## config.mk

```make
export PLATFORM = asap7
export DESIGN_NAME = step_dir_decoder
export DESIGN_NICKNAME = d
export VERILOG_FILES = /design/src/rtl/step_dir_decoder_pkg.sv /design/src/rtl/step_dir_sig_filter.sv /design/src/rtl/step_dir_decoder.sv
export SDC_FILE = /design/constraint.sdc
export NUM_CORES = 1
export LEC_CHECK = 0
export BUFFER_PORTS_ARGS = -buffer_cell BUFx2_ASAP7_75t_R
export CORE_MARGIN = 1
export CORE_UTILIZATION = 59
export CORNER = WC
export CTS_CLUSTER_SIZE = 16
export DETAILED_ROUTE_END_ITERATION = 10
export MAX_ROUTING_LAYER = M5
export PLACE_DENSITY = 0.84
export SKIP_LAST_GASP = 1
export SYNTH_ARGS = -nofsm -noshare
export SYNTH_HDL_FRONTEND = slang
export SYNTH_SLANG_ARGS = --single-unit
```

## constraint.sdc

```tcl
# times in ps, capacitances in fF
create_clock -name i_clk -period 980 [get_ports i_clk]
set_input_delay 98 -clock i_clk [delete_from_list [all_inputs] [get_ports i_clk]]
set_output_delay 98 -clock i_clk [all_outputs]
set_load 0.5 [all_outputs]
```

## src/rtl/step_dir_decoder_pkg.sv

```systemverilog
// Shared definitions for the step/direction receiver.
//   state_t   : decoder state (IDLE, MOVING)
//   CNT_W_DEF : default width of position and period
//   DIR_POS / DIR_NEG : DIR pin encoding, shared with the stepper drivers
package step_dir_decoder_pkg;

  typedef enum logic {
    ST_IDLE   = 1'b0,
    ST_MOVING = 1'b1
  } state_t;

  localparam int   CNT_W_DEF = 32;
  localparam logic DIR_POS   = 1'b0;
  localparam logic DIR_NEG   = 1'b1;

endpackage

```

## src/rtl/step_dir_sig_filter.sv

```systemverilog
// Synchronizer plus stability filter for one asynchronous pin.
// The filtered level changes only after the synchronized input has differed
// from it for FILTER_CYCLES consecutive cycles; shorter pulses are dropped.
// Ports:
//   i_clk   : system clock
//   i_rst   : synchronous active-high reset
//   i_sig   : asynchronous input pin
//   o_level : filtered level
module step_dir_sig_filter #(
  parameter int SYNC_STAGES   = 2,
  parameter int FILTER_CYCLES = 4
) (
  input  logic i_clk,
  input  logic i_rst,
  input  logic i_sig,
  output logic o_level
);

  localparam int CW = (FILTER_CYCLES > 1) ? $clog2(FILTER_CYCLES) : 1;

  logic [SYNC_STAGES-1:0] r_sync;
  logic [CW-1:0]          r_cnt;
  logic                   r_level;
  logic                   w_sync;

  assign w_sync = r_sync[SYNC_STAGES-1];

  always_ff @(posedge i_clk) begin
    if (i_rst) begin
      r_sync  <= '0;
      r_cnt   <= '0;
      r_level <= 1'b0;
    end else begin
      r_sync <= {r_sync[SYNC_STAGES-2:0], i_sig};
      // Any sample agreeing with the current level restarts the count.
      if (w_sync == r_level) begin
        r_cnt <= '0;
      end else if (r_cnt == CW'(FILTER_CYCLES - 1)) begin
        r_level <= w_sync;
        r_cnt   <= '0;
      end else begin
        r_cnt <= r_cnt + CW'(1);
      end
    end
  end

  assign o_level = r_level;

endmodule

```

## src/rtl/step_dir_decoder.sv

```systemverilog
// Step/direction receiver: filters the STEP/DIR pins, tracks signed position,
// measures step period and flags direction-setup violations.
//
// Optional feature macro: STEP_DIR_DECODER_PERIOD_EN
//   defined   -> period counter, o_period and o_period_valid implemented
//   undefined -> o_period and o_period_valid tied to 0
//
// Ports:
//   i_clk, i_rst          : clock, synchronous active-high reset
//   i_step_in, i_dir_in   : asynchronous STEP / DIR pins (DIR 1 = negative)
//   i_count_enable        : steps update position when 1
//   i_pos_load/_val       : one-cycle strobe loading position
//   i_err_clr             : one-cycle strobe clearing o_dir_err
//   o_position            : signed axis position
//   o_step_strobe         : one-cycle pulse per accepted step
//   o_step_dir            : direction of last accepted step
//   o_busy                : 1 while MOVING
//   o_dir_err             : sticky direction-setup violation
//   o_period/_valid       : cycles between the last two steps, update pulse
//
// state  | meaning
// IDLE   | no step seen within IDLE_TIMEOUT cycles
// MOVING | steps arriving; idle counter running between them
module step_dir_decoder
  import step_dir_decoder_pkg::*;
#(
  parameter int SYNC_STAGES   = 2,
  parameter int FILTER_CYCLES = 4,
  parameter int DIR_SETUP     = 2,
  parameter int IDLE_TIMEOUT  = 1000000,
  parameter int CNT_W         = CNT_W_DEF
) (
  input  logic             i_clk,
  input  logic             i_rst,
  input  logic             i_step_in,
  input  logic             i_dir_in,
  input  logic             i_count_enable,
  input  logic             i_pos_load,
  input  logic [CNT_W-1:0] i_pos_load_val,
  input  logic             i_err_clr,
  output logic [CNT_W-1:0] o_position,
  output logic             o_step_strobe,
  output logic             o_step_dir,
  output logic             o_busy,
  output logic             o_dir_err,
  output logic [CNT_W-1:0] o_period,
  output logic             o_period_valid
);

  localparam int AGE_W  = (DIR_SETUP > 0) ? $clog2(DIR_SETUP + 1) : 1;
  localparam int IDLE_W = (IDLE_TIMEOUT > 1) ? $clog2(IDLE_TIMEOUT) : 1;

  logic w_step_filt, w_dir_filt;

  step_dir_sig_filter #(
    .SYNC_STAGES  (SYNC_STAGES),
    .FILTER_CYCLES(FILTER_CYCLES)
  ) u_step_filt (
    .i_clk  (i_clk),
    .i_rst  (i_rst),
    .i_sig  (i_step_in),
    .o_level(w_step_filt)
  );

  step_dir_sig_filter #(
    .SYNC_STAGES  (SYNC_STAGES),
    .FILTER_CYCLES(FILTER_CYCLES)
  ) u_dir_filt (
    .i_clk  (i_clk),
    .i_rst  (i_rst),
    .i_sig  (i_dir_in),
    .o_level(w_dir_filt)
  );

  // Both filtered levels pass through one aligned register stage so that the
  // strobe lands SYNC_STAGES+FILTER_CYCLES+1 cycles after the first sample
  // and STEP/DIR keep their relative timing for the setup check.
  logic r_step_q, r_step_q2, r_dir_q, r_dir_q2;
  logic w_step, w_dir_chg;

  always_ff @(posedge i_clk) begin
    if (i_rst) begin
      r_step_q  <= 1'b0;
      r_step_q2 <= 1'b0;
      r_dir_q   <= 1'b0;
      r_dir_q2  <= 1'b0;
    end else begin
      r_step_q  <= w_step_filt;
      r_step_q2 <= r_step_q;
      r_dir_q   <= w_dir_filt;
      r_dir_q2  <= r_dir_q;
    end
  end

  assign w_step    = r_step_q & ~r_step_q2;
  assign w_dir_chg = r_dir_q ^ r_dir_q2;

  // dir age: cycles the current filtered DIR has been stable, 0 in the cycle
  // it changes, saturating at DIR_SETUP.
  logic [AGE_W-1:0] r_dir_age, w_dir_age;
  logic             w_viol;

  assign w_dir_age = w_dir_chg ? '0 : r_dir_age;
  assign w_viol    = w_step && (w_dir_age < AGE_W'(DIR_SETUP));

  always_ff @(posedge i_clk) begin
    if (i_rst) begin
      r_dir_age <= '0;
    end else if (w_dir_age < AGE_W'(DIR_SETUP)) begin
      r_dir_age <= w_dir_age + AGE_W'(1);
    end else begin
      r_dir_age <= w_dir_age;
    end
  end

  // State machine
  state_t            r_state, w_state_nxt;
  logic [IDLE_W-1:0] r_idle_cnt;
  logic              w_idle_done;

  assign w_idle_done = (r_idle_cnt == IDLE_W'(IDLE_TIMEOUT - 1));

  always_ff @(posedge i_clk) begin
    if (i_rst) begin
      r_state <= ST_IDLE;
    end else begin
      r_state <= w_state_nxt;
    end
  end

  always_comb begin
    w_state_nxt = r_state;
    case (r_state)
      ST_IDLE:   if (w_step) w_state_nxt = ST_MOVING;
      ST_MOVING: if (!w_step && w_idle_done) w_state_nxt = ST_IDLE;
      default:   w_state_nxt = ST_IDLE;
    endcase
  end

  always_ff @(posedge i_clk) begin
    if (i_rst || w_step || (r_state != ST_MOVING) || w_idle_done) begin
      r_idle_cnt <= '0;
    end else begin
      r_idle_cnt <= r_idle_cnt + IDLE_W'(1);
    end
  end

  // Position, strobe, direction, error flag
  logic [CNT_W-1:0] r_position, w_pos_base, w_pos_nxt;
  logic             r_step_strobe, r_step_dir, r_dir_err;

  always_comb begin
    w_pos_base = i_pos_load ? i_pos_load_val : r_position;
    w_pos_nxt  = w_pos_base;
    if (w_step && i_count_enable) begin
      w_pos_nxt = (r_dir_q == DIR_NEG) ? (w_pos_base - CNT_W'(1))
                                       : (w_pos_base + CNT_W'(1));
    end
  end

  always_ff @(posedge i_clk) begin
    if (i_rst) begin
      r_position    <= '0;
      r_step_strobe <= 1'b0;
      r_step_dir    <= 1'b0;
      r_dir_err     <= 1'b0;
    end else begin
      r_position    <= w_pos_nxt;
      r_step_strobe <= w_step;
      if (w_step) r_step_dir <= r_dir_q;
      // A violation in the same cycle as err_clr wins.
      r_dir_err <= (r_dir_err & ~i_err_clr) | w_viol;
    end
  end

  assign o_position    = r_position;
  assign o_step_strobe = r_step_strobe;
  assign o_step_dir    = r_step_dir;
  assign o_dir_err     = r_dir_err;
  assign o_busy        = (r_state == ST_MOVING);

`ifdef STEP_DIR_DECODER_PERIOD_EN
  logic [CNT_W-1:0] r_per_cnt, r_period;
  logic             r_period_valid;

  always_ff @(posedge i_clk) begin
    if (i_rst) begin
      r_per_cnt      <= '0;
      r_period       <= '0;
      r_period_valid <= 1'b0;
    end else begin
      r_period_valid <= 1'b0;
      if (w_step) begin
        r_per_cnt <= CNT_W'(1);
        // First step out of IDLE has no meaningful predecessor.
        if (r_state == ST_MOVING) begin
          r_period       <= r_per_cnt;
          r_period_valid <= 1'b1;
        end
      end else if (r_per_cnt != '1) begin
        r_per_cnt <= r_per_cnt + CNT_W'(1);
      end
    end
  end

  assign o_period       = r_period;
  assign o_period_valid = r_period_valid;
`else
  assign o_period       = '0;
  assign o_period_valid = 1'b0;
`endif

endmodule
```

Word-level counts from Yosys, hierarchy flattened
Cells that the tools add are included.
Word-level totals
  bits in read-only memories: 0
  RAM bits: 0
  bits in latches: 0
  word-level logic and storage cells: 57
  output and inout bits: 69
  bits in registers: 72
  input port bits: 39
  memories: 0
Cells by class
  reduce and logical (&&, ||, !) cells: 11
  order comparisons: 1
  add/subtract/negate cells: 6
  multiply operators: 0
  shift-type cells: 0
  divide/modulo/power cells: 0
  mux-type cells: 8
  eq/ne operators: 5
  bitwise logic cells: 9
Operators by type and width (number)
  32-bit two-way mux: 3
  32-bit by 1-bit adder with 32-bit output (second input constant): 1
  32-bit by 1-bit subtractor with 32-bit output (second input constant): 1
  20-bit by 1-bit adder with 20-bit output (second input constant): 1
  20-bit == test (second input constant): 1
  2-bit by 1-bit adder with 2-bit output (second input constant): 3
  3-bit OR reduction: 2
  1-bit NOT: 5
  2-bit == test (second input constant): 2
  2-bit two-way mux: 2
  2-bit AND reduction: 2
  1-bit logical AND: 3
  1-bit logical OR: 3
  1-bit AND: 2
  1-bit == test: 2
  2-bit < comparator (second input constant): 1
  1-bit two-way mux: 2
  1-bit one-hot mux with 2 select lines: 1
  1-bit logical NOT: 1
  1-bit OR: 1
  1-bit bitwise XOR: 1

Logic depth before layout (Yosys ltp)
Gate-level depths: netlist (run 1).
  depth in word-level cells: 6
  mapped depth: 16
  gate-level depth less buffers: 11

Hierarchy
A second synthesis (run 1) with hierarchy kept.
Second synthesis, totals
  cells, all modules: 798
  area, all modules: 92.233 um^2
By module, submodules not included
  step_dir_decoder: instances 1, cells each 766, area each 86.955 um^2, seq. area each 18.079 um^2
  step_dir_sig_filter: instances 2, cells each 16, area each 2.639 um^2, seq. area each 1.458 um^2

Least setup slack after synthesis (run 1)
No wires, ideal clock.
  path type: flip-flop to flip-flop
  start: reg r_dir_q
  end: reg r_position[18], in the netlist o_position[18]
  buffers on the path: 6
  slack: 158.6 ps
  required time: 951.9 ps
  cell stages (with the launch flop): 16
  setup time: 28.1 ps
  arrival: 793.3 ps
  clock period less this slack: 821.4 ps
  cells stage by stage: DFFHQNx1 -> BUFx2 -> INVx1 -> BUFx2 -> BUFx2 -> BUFx2 -> BUFx2 -> BUFx2 -> FAx1 -> AO21x1 -> OA211x2 -> OA21x2 -> OA211x2 -> AO21x1 -> XOR2x2 -> AND2x2
Between the ends
  cells in the longest elaborated chain, start to end: 2
Ends and longest elaborated chain
  start: declaration: RTL line step_dir_decoder.sv:78  | logic r_step_q, r_step_q2, r_dir_q, r_dir_q2;
  start signal: assignment: RTL line step_dir_decoder.sv:90  | r_dir_q <= w_dir_filt;
  32-bit two-way mux: RTL line step_dir_decoder.sv:156  | w_pos_nxt = (r_dir_q == DIR_NEG) ? (w_pos_base - CNT_W'(1))
  32-bit two-way mux: RTL line step_dir_decoder.sv:155  | if (w_step && i_count_enable) begin
  end signal: assignment: RTL line step_dir_decoder.sv:168  | r_position <= w_pos_nxt;
  end: declaration: RTL line step_dir_decoder.sv:149  | logic [CNT_W-1:0] r_position, w_pos_base, w_pos_nxt;
Every way passes these cells.
A chain may end at the register's enable or synchronous reset.

Worst setup path after layout (run 1)
Ends and elaborated chain as after synthesis.

==> results.toml, run 1 <==
[synthesis]
ys_ff_latch = 72
syn_area_per_cell_um2 = 0.1153
ys_warn_count = 1
synthesis.area_um2 = 90.83
async_flop_share = 0
synth_cells = 788
yosys_most_used_dff = "DFFHQNx1"
yosysSeqAreaShare = 0.2311
ys_types = 35

[power]
p_leak_uw = 1.201
p_per_area_nw_per_um2 = 1584
ir_drop_uv = 601.3

[global_route]
grt_pass1_vias = 6452
grtUsagem2 = 0.2227
grt_use_m4 = 0.03448
gr-usage-m3 = 0.2316
grt_usage = 0.1385
grt-busiest-layer = "M3"
grt_overflow = 0
grt_max_degree = 58
grt_first_pass_wirelength_um = 2925

[drt]
viasPerCell = 7.536
ant_nets = 0
finalWirelength_um = 1846
avgRoutedWirePerCell_um = 1.989
dr.pass1.iters = 4
route.detailed.drc = 0
vias = 6993
first_iter_violations = 160

[layout]
nets = 873
drive_above_1_share = 0.3568
antenna_cells = 0
final_cells = 928
fin_util = 0.6445
syn_to_final_growth_pct = 6.614

[floorplanning]
chipWidth_um = 14.41
row_count = 45
io_pins = 108
die_area_um2 = 207.6
start_util = 0.6046
die_h_um = 14.41
core_area_um2 = 150.2

[place]
globalplace.congestion = 0.6453
hpwl_um = 1429
placed_cells = 912
port_buffers = 74

[clock_tree]
cts_resized = 0
post-cts-setup-buffers = 0
cts.path.max_buffers = 2
cts_hold_buf = 0
clkLatencyLatePin_ps = 97
numCtsBuffers = 9
cts_tree = "done"
cts_root_buffer = "BUFx4"
clkSinkCount = 72
clkSlewWorstSetupHoldPaths_ps = 36
htree_levels = 3

[worst_setup_path]
crit_arrival_ps = 854
cp.required_ps = 1055
start_kind = "register"
reg2regPathDepth = 9
critical_path_class = "register to register"
end_kind = "register"
cp_max_fo = 57

[sta]
worst_slew_pin_slew_ps = 254.0
period_minus_slack_ps = 779.8
setup_viol = 0
period_share = 0.7957
slew_viol_final = 0
whs_ps = 28.79
rsz0062_at_grt = "false"
hold_viol = 0
slew_headroom = 0.2061
setup_tns_ps = 0
timing.fmax_mhz = 1282
clock_skew_ps = 7.086

[flow_run]
cap_violations = 0

[min_path]
hold_depth = 2
worstHoldPathType = "primary input to register"

[run_status]
status = "completed"
==> cell families (layout without fill, tap and decap cells) <==
family,Yosys count,count (layout),synth area share
buffers and inverters,143,161,0.09358
AOI/OAI and AO/OA,188,188,0.2591
adders and majority gates,1,1,0.002247
other,1,33,0.0004815
DFF,72,72,0.2311
and+or+nand+nor,344,344,0.3445
xor gates and xnor gates,39,39,0.06902
==> report_power, final <==
part / switching (uW) / internal, uW / total, uW
registers: 2.07 / 70.8 / 73.0
clock network: 26.8 / 20.0 / 46.9
logic: 16.8 / 15.7 / 33.5
total: 45.7 / 107 / 153
==> critical path, cell delays in order (launching register included) <==
cell and delay [ps]:
DFFHQNx3 179, INVx3 148, FAx1 97, AO21x1 56
OA211x2 60, OA21x2 51, OA211x2 52, AO21x1 37
XOR2x2 49, AND2x2 28
==> area by class of cell <==
type	count	area [um^2]
clock buffer	11	1.239
clock inverter	5	0.4666
fill	817	53.41
inverter	66	2.931
multi-input combinational	572	61.29
sequential	72	21.02
tap	90	2.624
tie	33	1.443
timing repair buffer	79	5.817
==> worst paths after layout <==
path,slack (ps),start,to
worst max register to register,200,r_dir_q,o_position[18]
worst min-delay path,29,i_dir_in,u_dir_filt.r_sync[0]
worst max-delay path,200,r_dir_q,o_position[18]
worst min register to register,68,u_dir_filt.r_sync[0],u_dir_filt.r_sync[1]
==> cell usage after synthesis (9+ instances only) <==
cell type | instances | area [um^2]
AOI21x1 | 13 | 1.516
OR2x2 | 38 | 3.324
AO22x1 | 9 | 1.181
AND2x2 | 63 | 5.511
XNOR2x2 | 24 | 3.849
AO21x1 | 47 | 4.112
OR3x1 | 52 | 4.549
XOR2x2 | 14 | 2.245
NAND2x1 | 72 | 6.299
OAI21x1 | 21 | 2.449
AND4x1 | 22 | 2.245
INVx1 | 66 | 2.887
OA21x2 | 26 | 2.654
BUFx2 | 77 | 5.613
AOI211x1 | 9 | 1.575
OA31x2 | 13 | 2.843
AOI22x1 | 14 | 2.041
OA211x2 | 16 | 1.866
NOR2x1 | 21 | 1.837
AND3x1 | 56 | 4.899
DFFHQNx1 | 72 | 21.00
==> state kept, by name, summed over array words and instances (netlist names), 2 cells and up <==
register / cells
u_dir_filt.r_sync: 2
r_dir_age: 2
u_dir_filt.r_cnt: 2
o_position: 32
r_idle_cnt: 20
u_step_filt.r_sync: 2
u_step_filt.r_cnt: 2
==> stage by stage <==
step	cell area, um^2	power, uW	setup WS [ps]
after global placement	95.13	108.5	196.9
after global routing	96.84	158.0	172.2
final	96.84	153.4	200.3
after CTS	96.84	153.9	198.9
after detailed placement	95.13	108.9	186.5
after floorplan	92.23	103.6	158.6
==> cells in the final DEF (no fill, tap or decap), drive strengths merged, types with 5 or more instances in the layout <==
cell type	count
OA211	16
AND3	56
DFFHQN	72
BUF	90
OA31	13
NAND2	72
OAI21	21
AND5	5
NAND3	5
AOI211	9
TIELO	33
XOR2	14
NOR2	21
XNOR2	25
OA21	26
INV	71
AOI22	14
AO32	7
AND2	63
AOI21	13
AO221	5
OR2	38
AND4	22
OR3	52
AO22	9
AO21	47
==> per-layer routing <==
metal	wire, um	share of wire
M7	0	0
M3	963	0.52
M6	0	0
M4	168	0.091
M5	56	0.030
M2	657	0.36
Note: power is estimated with default switching activity, not from simulation.
==> run 2: changes to the inputs <==
==> constraint.sdc (replaced) <==
# times in ps, capacitances in fF
create_clock -name i_clk -period 750 [get_ports i_clk]
set_input_delay 75 -clock i_clk [delete_from_list [all_inputs] [get_ports i_clk]]
set_output_delay 75 -clock i_clk [all_outputs]
set_load 0.5 [all_outputs]
==> run 2 against run 1 <==
Routed wire length up 2.8%. Critical path depth unchanged. Sequential power up 30%. Cell count up 0.54%. Register-to-register slack worse by 140 ps. Sequential cell count unchanged. Worst setup slack worse by 140 ps. Via count up 0.29%. Global-route usage up 0.65 points. Highest routed layer unchanged.
==> results.toml, run 2 (synthesis gave the netlist of run 1 again) <==
[power]
p_leak_uw = 1.214
ir_drop_uv = 907.9
p_total_uw = 203.8
p_per_area_nw_per_um2 = 2075

[sta]
setup_viol = 0
worst_slew_pin_slew_ps = 190.7
timing.fmax_mhz = 1444
slew_viol_final = 0
setup_tns_ps = 0
slew_headroom = 0.4040
hold_viol = 0
clock_skew_ps = 7.991
period_share = 0.9235
rsz0062_at_grt = "false"
period_minus_slack_ps = 692.7

[floorplanning]
die_h_um = 14.41
die_area_um2 = 207.6
row_count = 45
start_util = 0.6046
io_pins = 108
core_area_um2 = 150.2
chipWidth_um = 14.41

[clock_tree]
htree_levels = 3
numCtsBuffers = 9
cts_tree = "done"
clkSinkCount = 72
clkLatencyLatePin_ps = 98
cts_resized = 0
cts.path.max_buffers = 2
cts_hold_buf = 2
cts_root_buffer = "BUFx4"
clkSlewWorstSetupHoldPaths_ps = 45
post-cts-setup-buffers = 0

[drt]
wl_m2_um = 666
wl_m4_um = 175
first_iter_violations = 154
vias = 7013
finalWirelength_um = 1898
dr.pass1.iters = 4
dr_wl_m3_um = 997
ant_nets = 0
avgRoutedWirePerCell_um = 2.034
viasPerCell = 7.517
route.detailed.drc = 0

[layout]
layout_commonest_cell = "BUFx2"
largest_register_ffs = 32
final_cell_mix = "77 x BUFx2, 72 x NAND2x1, 71 x DFFHQNx1"
nets = 878
drive_above_1_share = 0.3606
syn_to_final_growth_pct = 8.122
antenna_cells = 0

[worst_setup_path]
cp_common_cell = "OR3x1"
start_kind = "register"
critPathSlowestCell = "DFFHQNx1"
crit_arrival_ps = 776
cp.required_ps = 834
cp_max_fo = 6
end_kind = "register"
crit_chain = "OR5x1 > OR2x2 > OR4x1 > OR3x1 > OR3x1 > OR3x1 > OR3x1 > XOR2x2 > AND2x2"
critical_path_class = "register to register"
critical_path_buf_inv_count = 0
critPathMaxStageDelay_ps = 111
cpLargestDelayFamily = "simple AND/OR/NAND/NOR gates"

[min_path]
worstHoldPathType = "primary input to register"

[flow_run]
cap_violations = 0

[global_route]
grt_max_degree = 64
grt_pass1_vias = 6636
grt_usage = 0.1449
grt_overflow = 0
grt_first_pass_wirelength_um = 3067

[place]
port_buffers = 74
hpwl_um = 1426
globalplace.congestion = 0.6471

[run_status]
status = "completed"
[run 2: layout make-up]
cell class / count / area (um^2)
fillers: 829 / 52.04
clock inverters: 7 / 1.648
flip-flops and latches: 72 / 21.02
tie cells: 33 / 1.443
well taps: 90 / 2.624
repair buffers: 84 / 6.328
clock buffers: 9 / 0.9185
inverters: 66 / 2.931
multi-input cells: 572 / 61.29
[run 2: power breakdown]
part	switching [uW]	leakage, uW	internal, uW	total, uW
Combinational	22.1	0.992	20.9	44.0
Clock	41.5	0.0298	23.2	64.7
Sequential	2.64	0.191	92.3	95.1
[run 2: path summary, 6_finish.rpt]
kind	cells after the start	end	from	slack, ps
setup / recovery	9	r_idle_cnt[17]	r_idle_cnt[0]	57
setup reg to reg	9	r_idle_cnt[17]	r_idle_cnt[0]	57
hold / removal	3	o_dir_err	i_err_clr	18
hold reg to reg	1	u_step_filt.r_sync[1]	u_step_filt.r_sync[0]	73
[run 2: layer usage]
metal  track usage  share of wire  vias to the layer above
M1               -              -                     2760
M2          0.2379           0.35                     3715
M3          0.2446           0.53                      457
M4         0.02577          0.092                       81
M5         0.02744          0.031                        0
M6               -              0                        0
M7               -              0                        -
[run 2: worst register-to-register path, stage by stage (launching register included)]
cell      delay (ps)
DFFHQNx1         111
OR5x1             85
OR2x2             55
OR4x1             78
OR3x1             67
OR3x1             65
OR3x1             68
OR3x1             65
XOR2x2            57
AND2x2            28
[run 2: metrics by stage]
step | std cells | hold WS [ps] | util | setup WS [ps] | instance area [um^2]
2_1_floorplan | 820 | 71.70 | - | 0.7881 | 92.38
3_3_place_gp | 915 | 72.11 | 0.6356 | 77.58 | 95.50
3_5_place_dp | 915 | 73.55 | 0.6356 | 60.78 | 95.50
4_1_cts | 933 | 15.65 | 0.6537 | 60.62 | 98.21
5_1_grt | 933 | 13.59 | 0.6537 | 40.44 | 98.21
6_report | 933 | 17.75 | 0.6537 | 57.34 | 98.21
